[src/rtl/dbg_reg_arb_if.sv]
// rtl/dbg_reg_arb_if.sv - requester and core-side signal bundle for the debug register arbiter
interface dbg_reg_arb_if;
  logic        req_0, req_1;
  logic        we_0, we_1;
  logic [11:0] idx_0, idx_1;
  logic [31:0] wdata_0, wdata_1;
  logic        ack_0, ack_1;
  logic        err_0, err_1;
  logic [31:0] rdata;
  logic        core_halted;
  logic        debug_read, debug_write;
  logic [11:0] register_index;
  logic [31:0] debug_wdata;
  logic [31:0] debug_rdata;
  logic        reg_rack, reg_wack;

  modport slave (
    input  req_0, req_1, we_0, we_1, idx_0, idx_1, wdata_0, wdata_1,
    input  core_halted, debug_rdata, reg_rack, reg_wack,
    output ack_0, ack_1, err_0, err_1, rdata,
    output debug_read, debug_write, register_index, debug_wdata
  );

  modport master (
    output req_0, req_1, we_0, we_1, idx_0, idx_1, wdata_0, wdata_1,
    output core_halted, debug_rdata, reg_rack, reg_wack,
    input  ack_0, ack_1, err_0, err_1, rdata,
    input  debug_read, debug_write, register_index, debug_wdata
  );
endinterface

[src/rtl/dbg_reg_arb.sv]
// rtl/dbg_reg_arb.sv - two-requester round-robin arbiter for core debug register accesses
module dbg_reg_arb #(
  parameter int unsigned TIMEOUT = 255
) (
  input  logic         clk,
  input  logic         reset,
  dbg_reg_arb_if.slave bus
);
  typedef enum logic [1:0] {IDLE, ACCESS, ACK} state_e;

  state_e      state_q, state_d;
  logic        gnt_q, gnt_d;
  logic        last_q, last_d;
  logic [7:0]  cnt_q, cnt_d;
  logic        rd_q, rd_d;
  logic        wr_q, wr_d;
  logic [11:0] ridx_q, ridx_d;
  logic [31:0] rwd_q, rwd_d;
  logic [1:0]  ack_q, ack_d;
  logic [1:0]  err_q, err_d;
  logic [31:0] rdata_q, rdata_d;

  logic        any_req, sel, sel_we, done, gnt_req;
  logic [11:0] sel_idx;
  logic [31:0] sel_wdata;
  logic [7:0]  cnt_inc;

  // On a tie the requester that did not win last time is chosen.
  assign any_req   = bus.req_0 | bus.req_1;
  assign sel       = (bus.req_0 & bus.req_1) ? ~last_q : bus.req_1;
  assign sel_we    = sel ? bus.we_1 : bus.we_0;
  assign sel_idx   = sel ? bus.idx_1 : bus.idx_0;
  assign sel_wdata = sel ? bus.wdata_1 : bus.wdata_0;
  assign done      = (rd_q & bus.reg_rack) | (wr_q & bus.reg_wack);
  assign gnt_req   = gnt_q ? bus.req_1 : bus.req_0;
  assign cnt_inc   = cnt_q + 8'd1;

  always_comb begin
    state_d = state_q;
    gnt_d   = gnt_q;
    last_d  = last_q;
    cnt_d   = cnt_q;
    rd_d    = rd_q;
    wr_d    = wr_q;
    ridx_d  = ridx_q;
    rwd_d   = rwd_q;
    ack_d   = ack_q;
    err_d   = err_q;
    rdata_d = rdata_q;
    case (state_q)
      IDLE: begin
        if (any_req) begin
          gnt_d  = sel;
          last_d = sel;
          if (bus.core_halted) begin
            state_d = ACCESS;
            cnt_d   = 8'd0;
            rd_d    = ~sel_we;
            wr_d    = sel_we;
            ridx_d  = sel_idx;
            rwd_d   = sel_we ? sel_wdata : 32'd0;
          end else begin
            state_d      = ACK;
            ack_d[sel]   = 1'b1;
            err_d[sel]   = 1'b1;
            rdata_d      = 32'd0;
          end
        end
      end
      ACCESS: begin
        cnt_d = cnt_inc;
        // A matching core ack takes priority over an expiring timeout.
        if (done || cnt_inc == 8'(TIMEOUT)) begin
          state_d      = ACK;
          rd_d         = 1'b0;
          wr_d         = 1'b0;
          ridx_d       = 12'd0;
          rwd_d        = 32'd0;
          ack_d[gnt_q] = 1'b1;
          err_d[gnt_q] = ~done;
          rdata_d      = (done & rd_q) ? bus.debug_rdata : 32'd0;
        end
      end
      ACK: begin
        if (!gnt_req) begin
          state_d = IDLE;
          ack_d   = 2'b00;
          err_d   = 2'b00;
        end
      end
      default: state_d = IDLE;
    endcase
  end

  always_ff @(posedge clk) begin
    if (reset) begin
      state_q <= IDLE;
      gnt_q   <= 1'b0;
      last_q  <= 1'b1;
      cnt_q   <= 8'd0;
      rd_q    <= 1'b0;
      wr_q    <= 1'b0;
      ridx_q  <= 12'd0;
      rwd_q   <= 32'd0;
      ack_q   <= 2'b00;
      err_q   <= 2'b00;
      rdata_q <= 32'd0;
    end else begin
      state_q <= state_d;
      gnt_q   <= gnt_d;
      last_q  <= last_d;
      cnt_q   <= cnt_d;
      rd_q    <= rd_d;
      wr_q    <= wr_d;
      ridx_q  <= ridx_d;
      rwd_q   <= rwd_d;
      ack_q   <= ack_d;
      err_q   <= err_d;
      rdata_q <= rdata_d;
    end
  end

  assign bus.ack_0          = ack_q[0];
  assign bus.ack_1          = ack_q[1];
  assign bus.err_0          = err_q[0];
  assign bus.err_1          = err_q[1];
  assign bus.rdata          = rdata_q;
  assign bus.debug_read     = rd_q;
  assign bus.debug_write    = wr_q;
  assign bus.register_index = ridx_q;
  assign bus.debug_wdata    = rwd_q;
endmodule

[src/flat_wrapper.sv]
// flat-port wrapper written by rule: the top's interface ports become plain ports
module dbg_reg_arb_flat 
#(
  parameter int unsigned TIMEOUT = 255
)
  (clk, reset, bus_req_0, bus_req_1, bus_we_0, bus_we_1, bus_idx_0, bus_idx_1, bus_wdata_0, bus_wdata_1, bus_core_halted, bus_debug_rdata, bus_reg_rack, bus_reg_wack, bus_ack_0, bus_ack_1, bus_err_0, bus_err_1, bus_rdata, bus_debug_read, bus_debug_write, bus_register_index, bus_debug_wdata);
  dbg_reg_arb_if bus_i ();
  input  logic clk;
  input  logic reset;
  input wire logic [$bits(bus_i.req_0)-1:0] bus_req_0;
  input wire logic [$bits(bus_i.req_1)-1:0] bus_req_1;
  input wire logic [$bits(bus_i.we_0)-1:0] bus_we_0;
  input wire logic [$bits(bus_i.we_1)-1:0] bus_we_1;
  input wire logic [$bits(bus_i.idx_0)-1:0] bus_idx_0;
  input wire logic [$bits(bus_i.idx_1)-1:0] bus_idx_1;
  input wire logic [$bits(bus_i.wdata_0)-1:0] bus_wdata_0;
  input wire logic [$bits(bus_i.wdata_1)-1:0] bus_wdata_1;
  input wire logic [$bits(bus_i.core_halted)-1:0] bus_core_halted;
  input wire logic [$bits(bus_i.debug_rdata)-1:0] bus_debug_rdata;
  input wire logic [$bits(bus_i.reg_rack)-1:0] bus_reg_rack;
  input wire logic [$bits(bus_i.reg_wack)-1:0] bus_reg_wack;
  output wire logic [$bits(bus_i.ack_0)-1:0] bus_ack_0;
  output wire logic [$bits(bus_i.ack_1)-1:0] bus_ack_1;
  output wire logic [$bits(bus_i.err_0)-1:0] bus_err_0;
  output wire logic [$bits(bus_i.err_1)-1:0] bus_err_1;
  output wire logic [$bits(bus_i.rdata)-1:0] bus_rdata;
  output wire logic [$bits(bus_i.debug_read)-1:0] bus_debug_read;
  output wire logic [$bits(bus_i.debug_write)-1:0] bus_debug_write;
  output wire logic [$bits(bus_i.register_index)-1:0] bus_register_index;
  output wire logic [$bits(bus_i.debug_wdata)-1:0] bus_debug_wdata;
  assign bus_i.req_0 = bus_req_0;
  assign bus_i.req_1 = bus_req_1;
  assign bus_i.we_0 = bus_we_0;
  assign bus_i.we_1 = bus_we_1;
  assign bus_i.idx_0 = bus_idx_0;
  assign bus_i.idx_1 = bus_idx_1;
  assign bus_i.wdata_0 = bus_wdata_0;
  assign bus_i.wdata_1 = bus_wdata_1;
  assign bus_i.core_halted = bus_core_halted;
  assign bus_i.debug_rdata = bus_debug_rdata;
  assign bus_i.reg_rack = bus_reg_rack;
  assign bus_i.reg_wack = bus_reg_wack;
  assign bus_ack_0 = bus_i.ack_0;
  assign bus_ack_1 = bus_i.ack_1;
  assign bus_err_0 = bus_i.err_0;
  assign bus_err_1 = bus_i.err_1;
  assign bus_rdata = bus_i.rdata;
  assign bus_debug_read = bus_i.debug_read;
  assign bus_debug_write = bus_i.debug_write;
  assign bus_register_index = bus_i.register_index;
  assign bus_debug_wdata = bus_i.debug_wdata;
  dbg_reg_arb #(.TIMEOUT(TIMEOUT)) u_core (.clk(clk), .reset(reset), .bus(bus_i));
endmodule
[config.mk]
export PLATFORM = asap7
export DESIGN_NAME = dbg_reg_arb_flat
export DESIGN_NICKNAME = d
export VERILOG_FILES = /design/src/rtl/dbg_reg_arb_if.sv /design/src/rtl/dbg_reg_arb.sv /design/src/flat_wrapper.sv
export SDC_FILE = /design/constraint.sdc
export NUM_CORES = 1
export LEC_CHECK = 0
export ABC_CLOCK_PERIOD_IN_PS = 400
export BUFFER_PORTS_ARGS = -buffer_cell BUFx2_ASAP7_75t_R
export CAP_MARGIN = 20
export CORE_UTILIZATION = 45
export CORNER = BC
export DETAILED_ROUTE_END_ITERATION = 6
export PLACE_DENSITY = 0.81
export SYNTH_ARGS = -nofsm -noshare
export SYNTH_HDL_FRONTEND = slang
export SYNTH_SLANG_ARGS = --single-unit
[constraint.sdc]
# times in ps, capacitances in fF
create_clock -name clk -period 400 [get_ports clk]
set_clock_uncertainty 20 [all_clocks]
set_input_delay 20 -clock clk [delete_from_list [all_inputs] [get_ports clk]]
set_output_delay 20 -clock clk [all_outputs]
set_load 0.5 [all_outputs]
# After elaboration in Yosys (flattened, before gate mapping)
# Index checks and enable logic that the tools add are counted.
# op_classes
n_bitwise	12
n_addsub	1
muxes	47
eq_ne	8
n_reduce_logical	12
n_lt_le_gt_ge	4
# ops
operator	count
32-bit two-way mux	9
32-bit one-hot mux with 2 select lines	2
12-bit two-way mux	4
12-bit one-hot mux with 2 select lines	1
2-bit two-way mux	10
2-bit one-hot mux with 3 select lines	3
8-bit two-way mux	2
8-bit one-hot mux with 2 select lines	1
1-bit two-way mux	10
8-bit by 1-bit adder with 8-bit output (second input constant)	1
8-bit == test (second input constant)	1
4-bit AND reduction	2
2-bit != test (second input constant)	3
2-bit OR	3
3-bit AND reduction	2
5-bit AND reduction	1
1-bit bitwise AND	4
1-bit by 2-bit < comparator with 1-bit output (second input constant)	2
2-bit by 1-bit != test with 1-bit output (second input constant)	2
1-bit one-hot mux with 2 select lines	2
1-bit inverter	3
3-bit nonzero test	1
2-bit bitwise mux	1
1-bit demux with 1-bit select	2
9 further kinds	12
# word_totals
reg_bits	94
out_inout_bits	82
in_bits	129
wordCells	95

# Logic depth before layout (Yosys ltp)
# Gate-level depths: netlist (run 1).
# logic_depth
ltp_word	10
mapped_depth	8
depth_no_buf	5

# Least setup slack after synthesis (run 1)
# Ideal clock, no wire load.
# synth_timing
path_type	reg-to-reg
startpoint	register u_core.state_q[1]
endpoint	register u_core.rwd_q[4], in the netlist u_core.bus.debug_wdata[4]
t_required_ps	365.0
n_path_buf	3
arrival_ps	199.8
period_less_slack_ps	234.8
setup_slack_ps	165.2
path_stages_with_launch	9
setup_ps	15.0
path_cell_list	DFFHQNx1 -> BUFx6f -> OA211x2 -> AOI21x1 -> AO31x2 -> BUFx6f -> BUFx6f -> AND3x1 -> AO21x2
# synth_between
elab_chain_len	3
word_cells_on_any_way	8
# synth_lines
element	line	source
start: declaration	dbg_reg_arb.sv:11	state_e state_q, state_d;
start signal: assignment	dbg_reg_arb.sv:109	state_q <= state_d;
2-bit by 1-bit == test with 1-bit output or 2-bit zero test (tied branches)	dbg_reg_arb.sv:50	case (state_q)
2-bit by 1-bit != test with 1-bit output (no source line), or another cell as far along	--	
4-bit AND reduction (no source line)	--	
end signal: assignment	dbg_reg_arb.sv:116	rwd_q <= rwd_d;
end: declaration	dbg_reg_arb.sv:18	logic [31:0] rwd_q, rwd_d;
# Parallel ways exist; a longest one is shown, timed or not.
# A chain may end at the register's enable or synchronous reset.

# Worst setup path in the final report (run 1)
# layout_timing
startpoint	register u_core.state_q[1]
endpoint	register u_core.rwd_q[0], in the netlist u_core.bus.debug_wdata[0]
# Same word-level chain as after synthesis.

==> results of run 1 <==
-- flip-flops by register name, summed over array words and instances, names as in the netlist --
register and cells:
u_core.cnt_q 8, u_core.last_q 1, u_core.bus.debug_write 1, u_core.gnt_q 1, u_core.bus.register_index 12, u_core.err_q 2, u_core.bus.debug_read 1, u_core.state_q 2
u_core.bus.debug_wdata 32, u_core.bus.rdata 32, u_core.ack_q 2
-- synth_stat cells --
cell | number | share of area
AO21x2 | 10 | 0.015
OR4x1 | 4 | 0.0060
OA31x2 | 1 | 0.0032
BUFx3 | 6 | 0.0077
NOR2x1 | 9 | 0.011
OA211x2 | 48 | 0.082
OAI22x1 | 1 | 0.0021
OR3x1 | 23 | 0.029
OR2x2 | 3 | 0.0038
AOI22x1 | 1 | 0.0021
BUFx12f | 1 | 0.0038
AOI21x1 | 7 | 0.012
BUFx6f | 4 | 0.0085
AO21x1 | 12 | 0.015
DFFHQNx1 | 94 | 0.40
OR5x1 | 3 | 0.0051
OAI21x1 | 6 | 0.010
INVx1 | 95 | 0.061
BUFx2 | 37 | 0.039
AO31x2 | 1 | 0.0034
AOI211x1 | 2 | 0.0051
AO32x1 | 35 | 0.060
AND4x1 | 1 | 0.0015
OA21x2 | 18 | 0.027
AND3x1 | 57 | 0.073
NAND2x1 | 22 | 0.028
XNOR2x2 | 1 | 0.0023
XOR2x2 | 1 | 0.0023
AND2x2 | 64 | 0.082
-- metal layers --
metal | up-vias | wire length (um) | GRT usage
M2 | 3606 | 637 | 0.2219
M4 | 153 | 229 | 0.03597
M1 | 2742 | - | -
M7 | - | 0 | 0
M3 | 567 | 1032 | 0.2270
M6 | 0 | 0 | 0
M5 | 0 | 166 | 0.05851
-- what timing repair did --
item,4_1_cts,5_1_grt
resized for setup,0,0
setup endpoints to repair,0,0
hold buffers,169,61
endpoints found under the hold margin,91,47
-- critical path, stage by stage (launching register included) --
cell and delay (ps):
DFFHQNx1 57, OA211x2 40, AOI21x1 28, AO31x2 54, BUFx3 43, OR3x1 18, BUFx2 12, OA211x2 19
-- area by class of cell --
class,instances,area [sq um],share of cell area
Multi-Input combinational cell,330,32.95,0.3224
Timing Repair Buffer,445,32.57,0.3187
Sequential cell,94,27.41,0.2682
Inverter,95,4.155,0.04066
Tap cell,90,2.624,0.02568
Clock buffer,10,1.356,0.01327
Clock inverter,6,1.123,0.01099
-- power groups by stage --
stage	registers (mW)	logic (mW)	clock network [mW]
floorplan	0.434	0.210	0
global placement	0.438	0.260	0
detailed placement	0.438	0.264	0
CTS	0.423	0.301	0.248
global route	0.425	0.338	0.260
finish	0.423	0.324	0.249
-- how the worst max path moves through the flow --
stage,startpoint,to,slack [ps],cells after the start
after floorplan,u_core.state_q[1],u_core.bus.debug_wdata[4],165,8
after global placement,u_core.state_q[1],u_core.bus.debug_wdata[0],109,6
after detailed placement,u_core.state_q[1],u_core.bus.debug_wdata[0],101,6
after CTS,u_core.state_q[1],u_core.bus.debug_wdata[0],102,6
after global routing,u_core.state_q[1],u_core.bus.debug_wdata[0],80,7
final,u_core.state_q[1],u_core.bus.debug_wdata[0],88,7
-- cell families (layout without fill, tap and decap cells) --
family / Yosys count / after routing / synth area share
simple gates: 186 / 186 / 0.2396
xor+xnor: 2 / 2 / 0.004677
buf+inv: 143 / 556 / 0.1199
compound gates: 142 / 142 / 0.2362
flops: 94 / 94 / 0.3997
==> metrics.md, run 1 <==
| Metric | Value |
|---|---|
| Number of instances in the synthesized netlist | `567` |
| Endpoint of the worst-slack reg-to-reg timing path | `u_core.bus.debug_wdata[0]` |
| Remaining DRCs | `0` |
| Worst slack at placement | `between 100 and 150 ps` |
| Maximum frequency from static timing analysis | `roughly 3200 MHz` |
| Layout Cell Area excl Fill | `102.2 sq um` |
| Vias per std cell | `around 6.6` |
| I/O pin cnt | `211` |
| Unrepaired setup endpoints after global routing | `no` |
| Internal power component | `0.6861 mW` |
| Synth Warn # | `1` |
| Starting DRT DRC Count | `165` |
| Final setup viols | `0` |
| Leakage power | `66.71 nW` |
| Placement Rows | `45` |
| Worst-Margin Slew | `~170 ps` |
| Worst hold stages | `4` |
| Global routing usage summed across all routing layers | `0.1112` |
| RD Place Congestion | `between 0.5 and 0.6` |
| WP data arrival | `333 ps` |
| Reg2Reg Setup Slack | `~88 ps` |
| Final worst hold slack | `between 2 and 3 ps` |
| PnR Total Power | `roughly 1 mW` |
| Detailed-routing iteration count for the pre-antenna-repair pass | `4` |
| Post-route insts no fill | `1070` |
| Hold path endpoint | `u_core.bus.debug_wdata[18]` |
| Placement-stage cell area | `slightly above 80 sq um` |
| Logic gate share of total power | `0.325` |
| Average cell area after synthesis | `between 0.1 and 0.15 sq um` |
| Routed Antenna Nets | `0` |
| Number of setup buffers added after CTS | `0` |
| Part of the total power dissipated in sequential elements | `0.425` |
| Maximum vdd drop | `4.298 mV` |
| Setup ws final | `88.36 ps` |
| Fin util | `0.6831` |
| R2R cell count | `7` |
| Highest net fanout along the worst path | `33` |
| Share of the yosys chip area belonging to registers | `0.3997` |
| CTS root buf | `BUFx4` |
| Mean routed wirelength per cell | `1.931 um` |
| Period minus WS final | `311.6 ps` |
| Worst hold start | `bus_wdata_0[18]` |
| Maximum number of pins on one net before global-route repair | `48` |
| Syn nets | `696` |
| Endpoint type of the worst setup path | `register` |
| Dpl hpwl | `1216 um` |
| Later-pin clock latency in the skew report | `slightly above 50 ps` |
| Status | `completed` |
| Area enclosed by the die boundary | `205.8 sq um` |
| Clk slew on worst S/H paths | `24 ps` |
| Data required time of the worst path | `between 400 and 500 ps` |
| Max capacitance violation total | `0` |
| Number of different library cells in the post-synthesis netlist | `29` |
| Number of clock buffers inserted by TritonCTS | `9` |
| Die Ht | `approximately 14 um` |
| Clock share of power | `0.250` |
| Wire length of the first global-routing pass | `about 3000 um` |
| Core Footprint | `149.6 sq um` |
| Worst-case clock buffer depth | `2` |
| Power per Cell Area | `9756 mW/mm^2` |
| Vias in the first global route | `6638` |
| Net load switching power | `0.3108 mW` |
| Element type at the critical path start | `register` |
| Most frequent standard cell in the layout excluding fill and tap cells | `BUFx2` |
| Max_slew headroom | `0.4635` |
| Nets@finish | `1104` |
| Final Hold Viols | `0` |
| Crit share post-route | `0.7791` |
| Routed via count | `7068` |
| Max-slew violation total from the final report | `0` |
| Final-layout setup total negative slack | `0 ps` |
| Count of H-tree levels built during CTS | `3` |
| Diode count | `0` |
| Kind of critical path | `register to register` |
| Filler cell count | `678` |
| Starting density of the core | `0.4585` |
| Layout Area Growth over Synthesis | `49.00%` |
| Seq cells post-synth | `94` |
| Port-buffer cells | `between 200 and 250` |
| Hold Path Class | `input pin to register` |
| R2R Path Start | `u_core.state_q[1]` |
| Netlist area before placement | `68.58 sq um` |
| Overflow left after global routing | `0` |
| Die width | `14.35 um` |
| TritonCTS clock tree | `done` |
| Sw Ratio | `0.3118` |
| Clock Sinks | `94` |
| Number of cells after detailed placement | `824` |
| Routed wire length | `2066 um` |
| Commonest cells after routing, fill and taps aside | `440 x BUFx2, 95 x INVx1, 94 x DFFHQNx1` |
| Share of cells above drive strength 1 | `0.6204` |
(Power assumes the default switching activity.)
==> run 2, diff against run 1 <==
--- a/config.mk
+++ b/config.mk
@@ -5,7 +5,8 @@
 export SDC_FILE = /design/constraint.sdc
 export NUM_CORES = 1
 export LEC_CHECK = 0
-export ABC_CLOCK_PERIOD_IN_PS = 400
+export ABC_AREA = 1
+export ABC_CLOCK_PERIOD_IN_PS = 260
 export BUFFER_PORTS_ARGS = -buffer_cell BUFx2_ASAP7_75t_R
 export CAP_MARGIN = 20
 export CORE_UTILIZATION = 45
==> constraint.sdc (replaced) <==
# times in ps, capacitances in fF
create_clock -name clk -period 260 [get_ports clk]
set_clock_uncertainty 20 [all_clocks]
set_input_delay 13 -clock clk [delete_from_list [all_inputs] [get_ports clk]]
set_output_delay 13 -clock clk [all_outputs]
set_load 0.5 [all_outputs]
==> run 2 against run 1 <==
- setup slack lost 80 ps
- via count grew 14%
- largest power group is now combinational logic
- maximum frequency is 24% higher
- highest routed layer unchanged
- first-iteration DRC count down 7.9%
- the flow now finishes with violations (negative hold slack)
==> metrics.md, run 2 <==
| Metric | Value |
|---|---|
| Cell with the most instances after synthesis | `AOI21x1` |
| CTS root buf | `BUFx4` |
| Share of cells above drive strength 1 | `0.5307` |
| Maximum vdd drop | `5.157 mV` |
| Area enclosed by the die boundary | `258.5 sq um` |
| Max-slew violation total from the final report | `0` |
| Final worst hold slack | `-0.6300 ps` |
| Starting density of the core | `0.4613` |
| Failing checks | `negative hold slack` |
| Final setup viols | `0` |
| Placement Rows | `between 50 and 60` |
| Largest area contributor in the netlist | `DFFHQNx1` |
| Overflow left after global routing | `0` |
| Start point of the critical path | `u_core.cnt_q[0]` |
| Highest net fanout along the worst path | `36` |
| Power per Cell Area | `roughly 13000 mW/mm^2` |
| Worst slack at placement | `23.92 ps` |
| Buffers plus inverters on the worst setup path | `3` |
| Syn nets | `between 800 and 900` |
| R2R cell count | `10` |
| Main area contributors after synthesis | `DFFHQNx1 31%, AOI21x1 16%, OAI21x1 12%, NAND3x1 9.5%, INVx1 5.1%` |
| Max_slew headroom | `0.4556` |
| Die Ht | `16.08 um` |
| Busiest layer in global routing | `M3` |
| Port-buffer cells | `210` |
| Die width | `16.08 um` |
| Area share of the largest cell type after synthesis | `0.3073` |
| Crit share post-route | `0.9689` |
| Number of instances in the synthesized netlist | `712` |
| TritonCTS clock tree | `done` |
| WP data arrival | `269 ps` |
| Worst-case clock buffer depth | `2` |
| Count of cell instances traversed by the critical path | `10` |
| Dpl hpwl | `1445 um` |
| Starting DRT DRC Count | `152` |
| Routed wire length | `2388 um` |
| Core Footprint | `193.3 sq um` |
| M4 demand-to-capacity share in global routing | `0.02937` |
| Routed via count | `between 8000 and 9000` |
| Area taken by multi-input logic gates | `~51 sq um` |
| Period minus WS final | `approximately 250 ps` |
| M2 global-route usage | `0.1992` |
| Critical path cell sequence | `NOR2x2, AND2x4, NAND2x2, NAND3x1, INVx2, AOI21x1, BUFx3, BUFx6f, OAI21x1, AOI21x1` |
| Element type at the critical path start | `register` |
| Cell family with most CP delay | `simple AND/OR/NAND/NOR gates` |
| Mean routed wirelength per cell | `1.828 um` |
| Final Hold Viols | `1` |
| Layout Area Growth over Synthesis | `43.60%` |
| Worst hold stages | `7` |
| Most frequent cell on the critical path | `AOI21x1` |
| R2R Path Start | `u_core.cnt_q[0]` |
| Endpoint type of the worst setup path | `register` |
| GR M3 Demand/Resource | `0.2286` |
| Unrepaired setup endpoints after global routing | `no` |
| Count of H-tree levels built during CTS | `3` |
| Netlist area before placement | `89.19 sq um` |
| Maximum frequency from static timing analysis | `between 3000 and 4000 MHz` |
| Number of clock buffers inserted by TritonCTS | `9` |
| Post-route insts no fill | `roughly 1300` |
| Worst-Margin Slew | `174.2 ps` |
| Wire length of the first global-routing pass | `3503 um` |
| Number of cells after detailed placement | `988` |
| Vias in the first global route | `7488` |
| Top flip-flop cell by instance count after synthesis | `DFFHQNx1` |
| Synth Warn # | `1` |
| Hold Path Class | `input pin to register` |
| Clock Sinks | `94` |
| Detailed-routing iteration count for the pre-antenna-repair pass | `4` |
| I/O pin cnt | `about 210` |
| Highest cell delay on the worst timing path | `52 ps` |
| Commonest cells after routing, fill and taps aside | `505 x BUFx2, 119 x AOI21x1, 103 x INVx1` |
| Share of the yosys chip area belonging to registers | `0.3073` |
| Maximum number of pins on one net before global-route repair | `61` |
| Max capacitance violation total | `0` |
| Status | `finished with violations` |
| RD Place Congestion | `~0.56` |
| Remaining DRCs | `0` |
| Filler cell count | `815` |
| Vias per std cell | `6.186` |
| Most frequent standard cell in the layout excluding fill and tap cells | `BUFx2` |
| Setup ws final | `~8 ps` |
| Global routing usage summed across all routing layers | `0.1032` |
| Slowest CP cell | `DFFHQNx2` |
| Diode count | `0` |
| Seq cells post-synth | `94` |
| Average cell area after synthesis | `0.1253 sq um` |
| Final-layout setup total negative slack | `0 ps` |
| Leakage power | `82.03 nW` |
| Kind of critical path | `register to register` |
| Fin util | `0.6624` |
| Commonest cells post-synth | `119 x AOI21x1, 103 x INVx1, 94 x DFFHQNx1, 90 x OAI21x1, 53 x NAND3x1` |
| Clk slew on worst S/H paths | `24 ps` |
| Nets@finish | `~1300` |
| Sequential Area | `27.47 sq um` |
| Routed Antenna Nets | `0` |
| Worst hold start | `bus_wdata_0[14]` |
| Number of different library cells in the post-synthesis netlist | `29` |
| Later-pin clock latency in the skew report | `49 ps` |
| Async set-or-reset flop fraction in the synthesized netlist | `0` |
| Data required time of the worst path | `278 ps` |
[run 2: cell types whose count changed in the layout (fill, tap and decap cells not counted), sizes merged, moves of 13 or more]
cell and change:
AO32 -35, OR3 -22, OA211 -46, AOI21 +112, AND3 -49, NOR2 +39
AO21 -13, OAI21 +84, AND2 -25, NAND2 +24, BUF +95, NAND3 +53
[run 2: area by class of cell]
cell class              instances  area share
multi-input cells             452      0.3971
repair buffers                536      0.3161
flip-flops and latches         94      0.2145
inverters                     106     0.03666
well taps                     102     0.02322
clock buffers                  14     0.01104
clock inverters                 2    0.001366
[run 2: power by group]
part,internal (mW),switching [mW]
logic,0.317,0.413
registers,0.600,0.0162
clock network,0.126,0.190
[run 2: repair_timing]
action                     CTS  global route
hold endpoints to repair    90            42
gates resized for setup      0             4
setup endpoints to repair    0            30
setup buffers                0             8
hold buffers               202            92
[run 2: worst paths after layout]
check | end | slack, ps
worst max-delay path | u_core.bus.debug_wdata[30] | 8
worst min-delay path | u_core.bus.debug_wdata[14] | -0.6
worst max register to register | u_core.bus.debug_wdata[30] | 8
worst min register to register | u_core.bus.debug_wdata[10] | 23
[run 2: worst register-to-register path, stage by stage, from the launching register on]
cell,delay [ps]
DFFHQNx2,52
NOR2x2,18
AND2x4,20
NAND2x2,9
NAND3x1,18
INVx2,7
AOI21x1,15
BUFx3,17
BUFx6f,22
OAI21x1,33
AOI21x1,11
[run 2: routing by layer]
layer	wire length, um	part of all wire
M2	760	0.32
M7	0	0
M4	200	0.084
M6	0	0
M3	1281	0.54
M5	146	0.061
[run 2: stage by stage]
stage | instance area (sq um) | total power, mW
2_1_floorplan | 89.19 | 1.148
3_3_place_gp | 104.3 | 1.242
3_5_place_dp | 104.3 | 1.245
4_1_cts | 120.6 | 1.610
5_1_grt | 128.1 | 1.707
6_report | 128.1 | 1.663
[run 2: cell families after synthesis]
family | after synthesis | synth area share
buffers and inverters | 166 | 0.1226
DFF | 94 | 0.3073
AOI/OAI and AO/OA | 250 | 0.3196
xor gates and xnor gates | 2 | 0.003597
and+or+nand+nor | 200 | 0.2469
==> run 3, diff against run 2 <==
--- a/config.mk
+++ b/config.mk
@@ -11,8 +11,9 @@
 export CAP_MARGIN = 20
 export CORE_UTILIZATION = 45
 export CORNER = BC
+export CTS_BUF_LIST = BUFx4_ASAP7_75t_R
 export DETAILED_ROUTE_END_ITERATION = 6
-export PLACE_DENSITY = 0.81
+export PLACE_DENSITY = 0.79
 export SYNTH_ARGS = -nofsm -noshare
 export SYNTH_HDL_FRONTEND = slang
 export SYNTH_SLANG_ARGS = --single-unit
==> constraint.sdc (replaced) <==
# times in ps, capacitances in fF
create_clock -name clk -period 260 [get_ports clk]
set_clock_uncertainty 20 [all_clocks]
set_input_delay 13 -clock clk [delete_from_list [all_inputs] [get_ports clk]]
set_output_delay 13 -clock clk [all_outputs]
set_load 5 [all_outputs]
==> run 3 against run 2 <==
- the run ends with negative setup slack unresolved
- routed wire length up 0.92%
- non-clock buffer count up 10
- combinational power up 8.8%
- global-route usage down 0.16 points
- critical path depth down 1
- cell count up 0.77%
- die area unchanged
- clock-buffer cell count down 4
- core utilization up 0.64 points
- setup slack worse by 13 ps
- largest power group unchanged
==> metrics.md, run 3 (synthesis gave the netlist of run 2 again) <==
| Metric | Value |
|---|---|
| Worst-case clock buffer depth | `2` |
| Highest net fanout along the worst path | `47` |
| Number of clock buffers inserted by TritonCTS | `9` |
| Placement Rows | `51` |
| Later-pin clock latency in the skew report | `50 ps` |
| Wire length of the first global-routing pass | `3461 um` |
| Clock share of power | `0.176` |
| WP data arrival | `283 ps` |
| Slowest CP cell | `DFFHQNx1` |
| Net load switching power | `0.6761 mW` |
| Logic gate share of total power | `0.463` |
| Internal power component | `1.037 mW` |
| Maximum number of pins on one net before global-route repair | `54` |
| Mean routed wirelength per cell | `1.831 um` |
| Remaining DRCs | `0` |
| Worst-Margin Slew | `around 130 ps` |
| Failing checks | `negative setup slack` |
| Hold Path Class | `input pin to register` |
| Period minus WS final | `265.1 ps` |
| Count of H-tree levels built during CTS | `3` |
| Busiest layer in global routing | `M3` |
| Worst hold stages | `7` |
| Reg2Reg Setup Slack | `-5 ps` |
| Die Ht | `16.08 um` |
| Area enclosed by the die boundary | `~260 sq um` |
| Final setup viols | `6` |
| Final Hold Viols | `0` |
| Worst slack at placement | `between 20 and 25 ps` |
| Max-slew violation total from the final report | `0` |
| Starting DRT DRC Count | `80` |
| Global routing usage summed across all routing layers | `0.1017` |
| CTS root buf | `BUFx4` |
| Maximum vdd drop | `4.706 mV` |
| Layout Area Growth over Synthesis | `44.99%` |
| Placement-stage cell area | `approximately 100 sq um` |
| Sw Ratio | `0.3945` |
| GR M3 Demand/Resource | `0.2145` |
| Part of the total power dissipated in sequential elements | `0.361` |
| Most frequent standard cell in the layout excluding fill and tap cells | `BUFx2` |
| Overflow left after global routing | `0` |
| Diode count | `0` |
| Status | `finished with violations` |
| Clk slew on worst S/H paths | `23 ps` |
| Dpl hpwl | `1404 um` |
| Critical path cell sequence | `OAI21x1, INVx1, BUFx8, OA21x2, OA21x2, BUFx2, NAND3x1, BUFx2, AOI21x1` |
| Worst hold start | `bus_wdata_0[28]` |
| Endpoint of the worst-slack reg-to-reg timing path | `u_core.bus.register_index[1]` |
| Endpoint type of the worst setup path | `register` |
| R2R Path Start | `u_core.last_q` |
| Vias in the first global route | `roughly 7400` |
| Highest cell delay on the worst timing path | `46 ps` |
| Kind of critical path | `register to register` |
| Clock Sinks | `94` |
| RD Place Congestion | `0.5600` |
| Filler cell count | `slightly below 900` |
| R2R cell count | `9` |
| Power per Cell Area | `13250 mW/mm^2` |
| Die width | `16.08 um` |
| Routed wire length | `2410 um` |
| Element type at the critical path start | `register` |
| M2 global-route usage | `0.2063` |
| Final worst hold slack | `0.07490 ps` |
| Max capacitance violation total | `0` |
| Core Footprint | `193.3 sq um` |
| Nets@finish | `1338` |
| Share of cells above drive strength 1 | `0.5362` |
| Port-buffer cells | `210` |
| Commonest cells after routing, fill and taps aside | `517 x BUFx2, 119 x AOI21x1, 102 x INVx1` |
| I/O pin cnt | `roughly 210` |
| Detailed-routing iteration count for the pre-antenna-repair pass | `6` |
| Setup ws final | `-5.090 ps` |
| Leakage power | `82.83 nW` |
| Hold path endpoint | `u_core.bus.debug_wdata[28]` |
| Vias per std cell | `about 6.3` |
| Routed Antenna Nets | `0` |
| Max_slew headroom | `0.5915` |
| Routed via count | `8241` |
| M4 demand-to-capacity share in global routing | `0.02620` |
| Layout Cell Area excl Fill | `129.3 sq um` |
| Maximum frequency from static timing analysis | `3772 MHz` |
| Crit share post-route | `1.020` |
| Data required time of the worst path | `278 ps` |
| Starting density of the core | `0.4613` |
| TritonCTS clock tree | `done` |
==> run 3: critical path: cells and delay by family (launching register included) <==
family,cells,cell delay [ps]
compound gates,4,72
buf+inv,4,68
flops,1,46
simple gates,1,8
==> run 3: layout make-up <==
cell class / instances / area (sq um) / area share
Sequential cell: 94 / 27.47 / 0.2124
Multi-Input combinational cell: 452 / 50.91 / 0.3937
Clock buffer: 10 / 1.021 / 0.007893
Clock inverter: 6 / 0.4520 / 0.003495
Timing Repair Buffer: 546 / 41.77 / 0.3230
Inverter: 106 / 4.709 / 0.03642
Tap cell: 102 / 2.974 / 0.02300
==> run 3: power by group through the flow <==
stage,registers (mW),logic (mW),clock network [mW]
2_1_floorplan,0.637,0.559,0
3_3_place_gp,0.640,0.646,0
3_5_place_dp,0.640,0.650,0
4_1_cts,0.618,0.724,0.303
5_1_grt,0.620,0.821,0.319
6_report,0.618,0.794,0.302
==> run 3: routing by layer <==
| layer | routed length, um | part of all wire |
|---|---|---|
| M3 | 1294 | 0.54 |
| M4 | 193 | 0.080 |
| M7 | 0 | 0 |
| M6 | 0 | 0 |
| M5 | 145 | 0.060 |
| M2 | 776 | 0.32 |
==> run 3: worst max path at each step <==
stage | from | to
after detailed placement | u_core.state_q[1] | u_core.state_q[0]
after global routing | u_core.last_q | u_core.bus.register_index[1]
after global placement | u_core.state_q[1] | u_core.state_q[0]
final | u_core.last_q | u_core.bus.register_index[1]
after CTS | u_core.last_q | u_core.bus.register_index[3]
after floorplan | u_core.cnt_q[2] | u_core.err_q[0]
==> run 3: per-stage QoR <==
stage / util / total power [mW] / cells / TNS [ps]
5_1_grt: 0.6689 / 1.760 / 1316 / -18.29
6_report: 0.6689 / 1.714 / 1316 / -15.85
4_1_cts: 0.6217 / 1.646 / 1200 / 0
3_5_place_dp: 0.5379 / 1.290 / 982 / 0
3_3_place_gp: 0.5379 / 1.287 / 982 / 0
2_1_floorplan: - / 1.196 / 712 / 0
==> run 3: timing repair <==
| item | 4_1_cts | 5_1_grt |
|---|---|---|
| resized for setup | 0 | 9 |
| hold buffers | 202 | 106 |
| hold endpoints to repair | 87 | 56 |
| setup buffers | 0 | 9 |
| setup endpoints to repair | 0 | 63 |
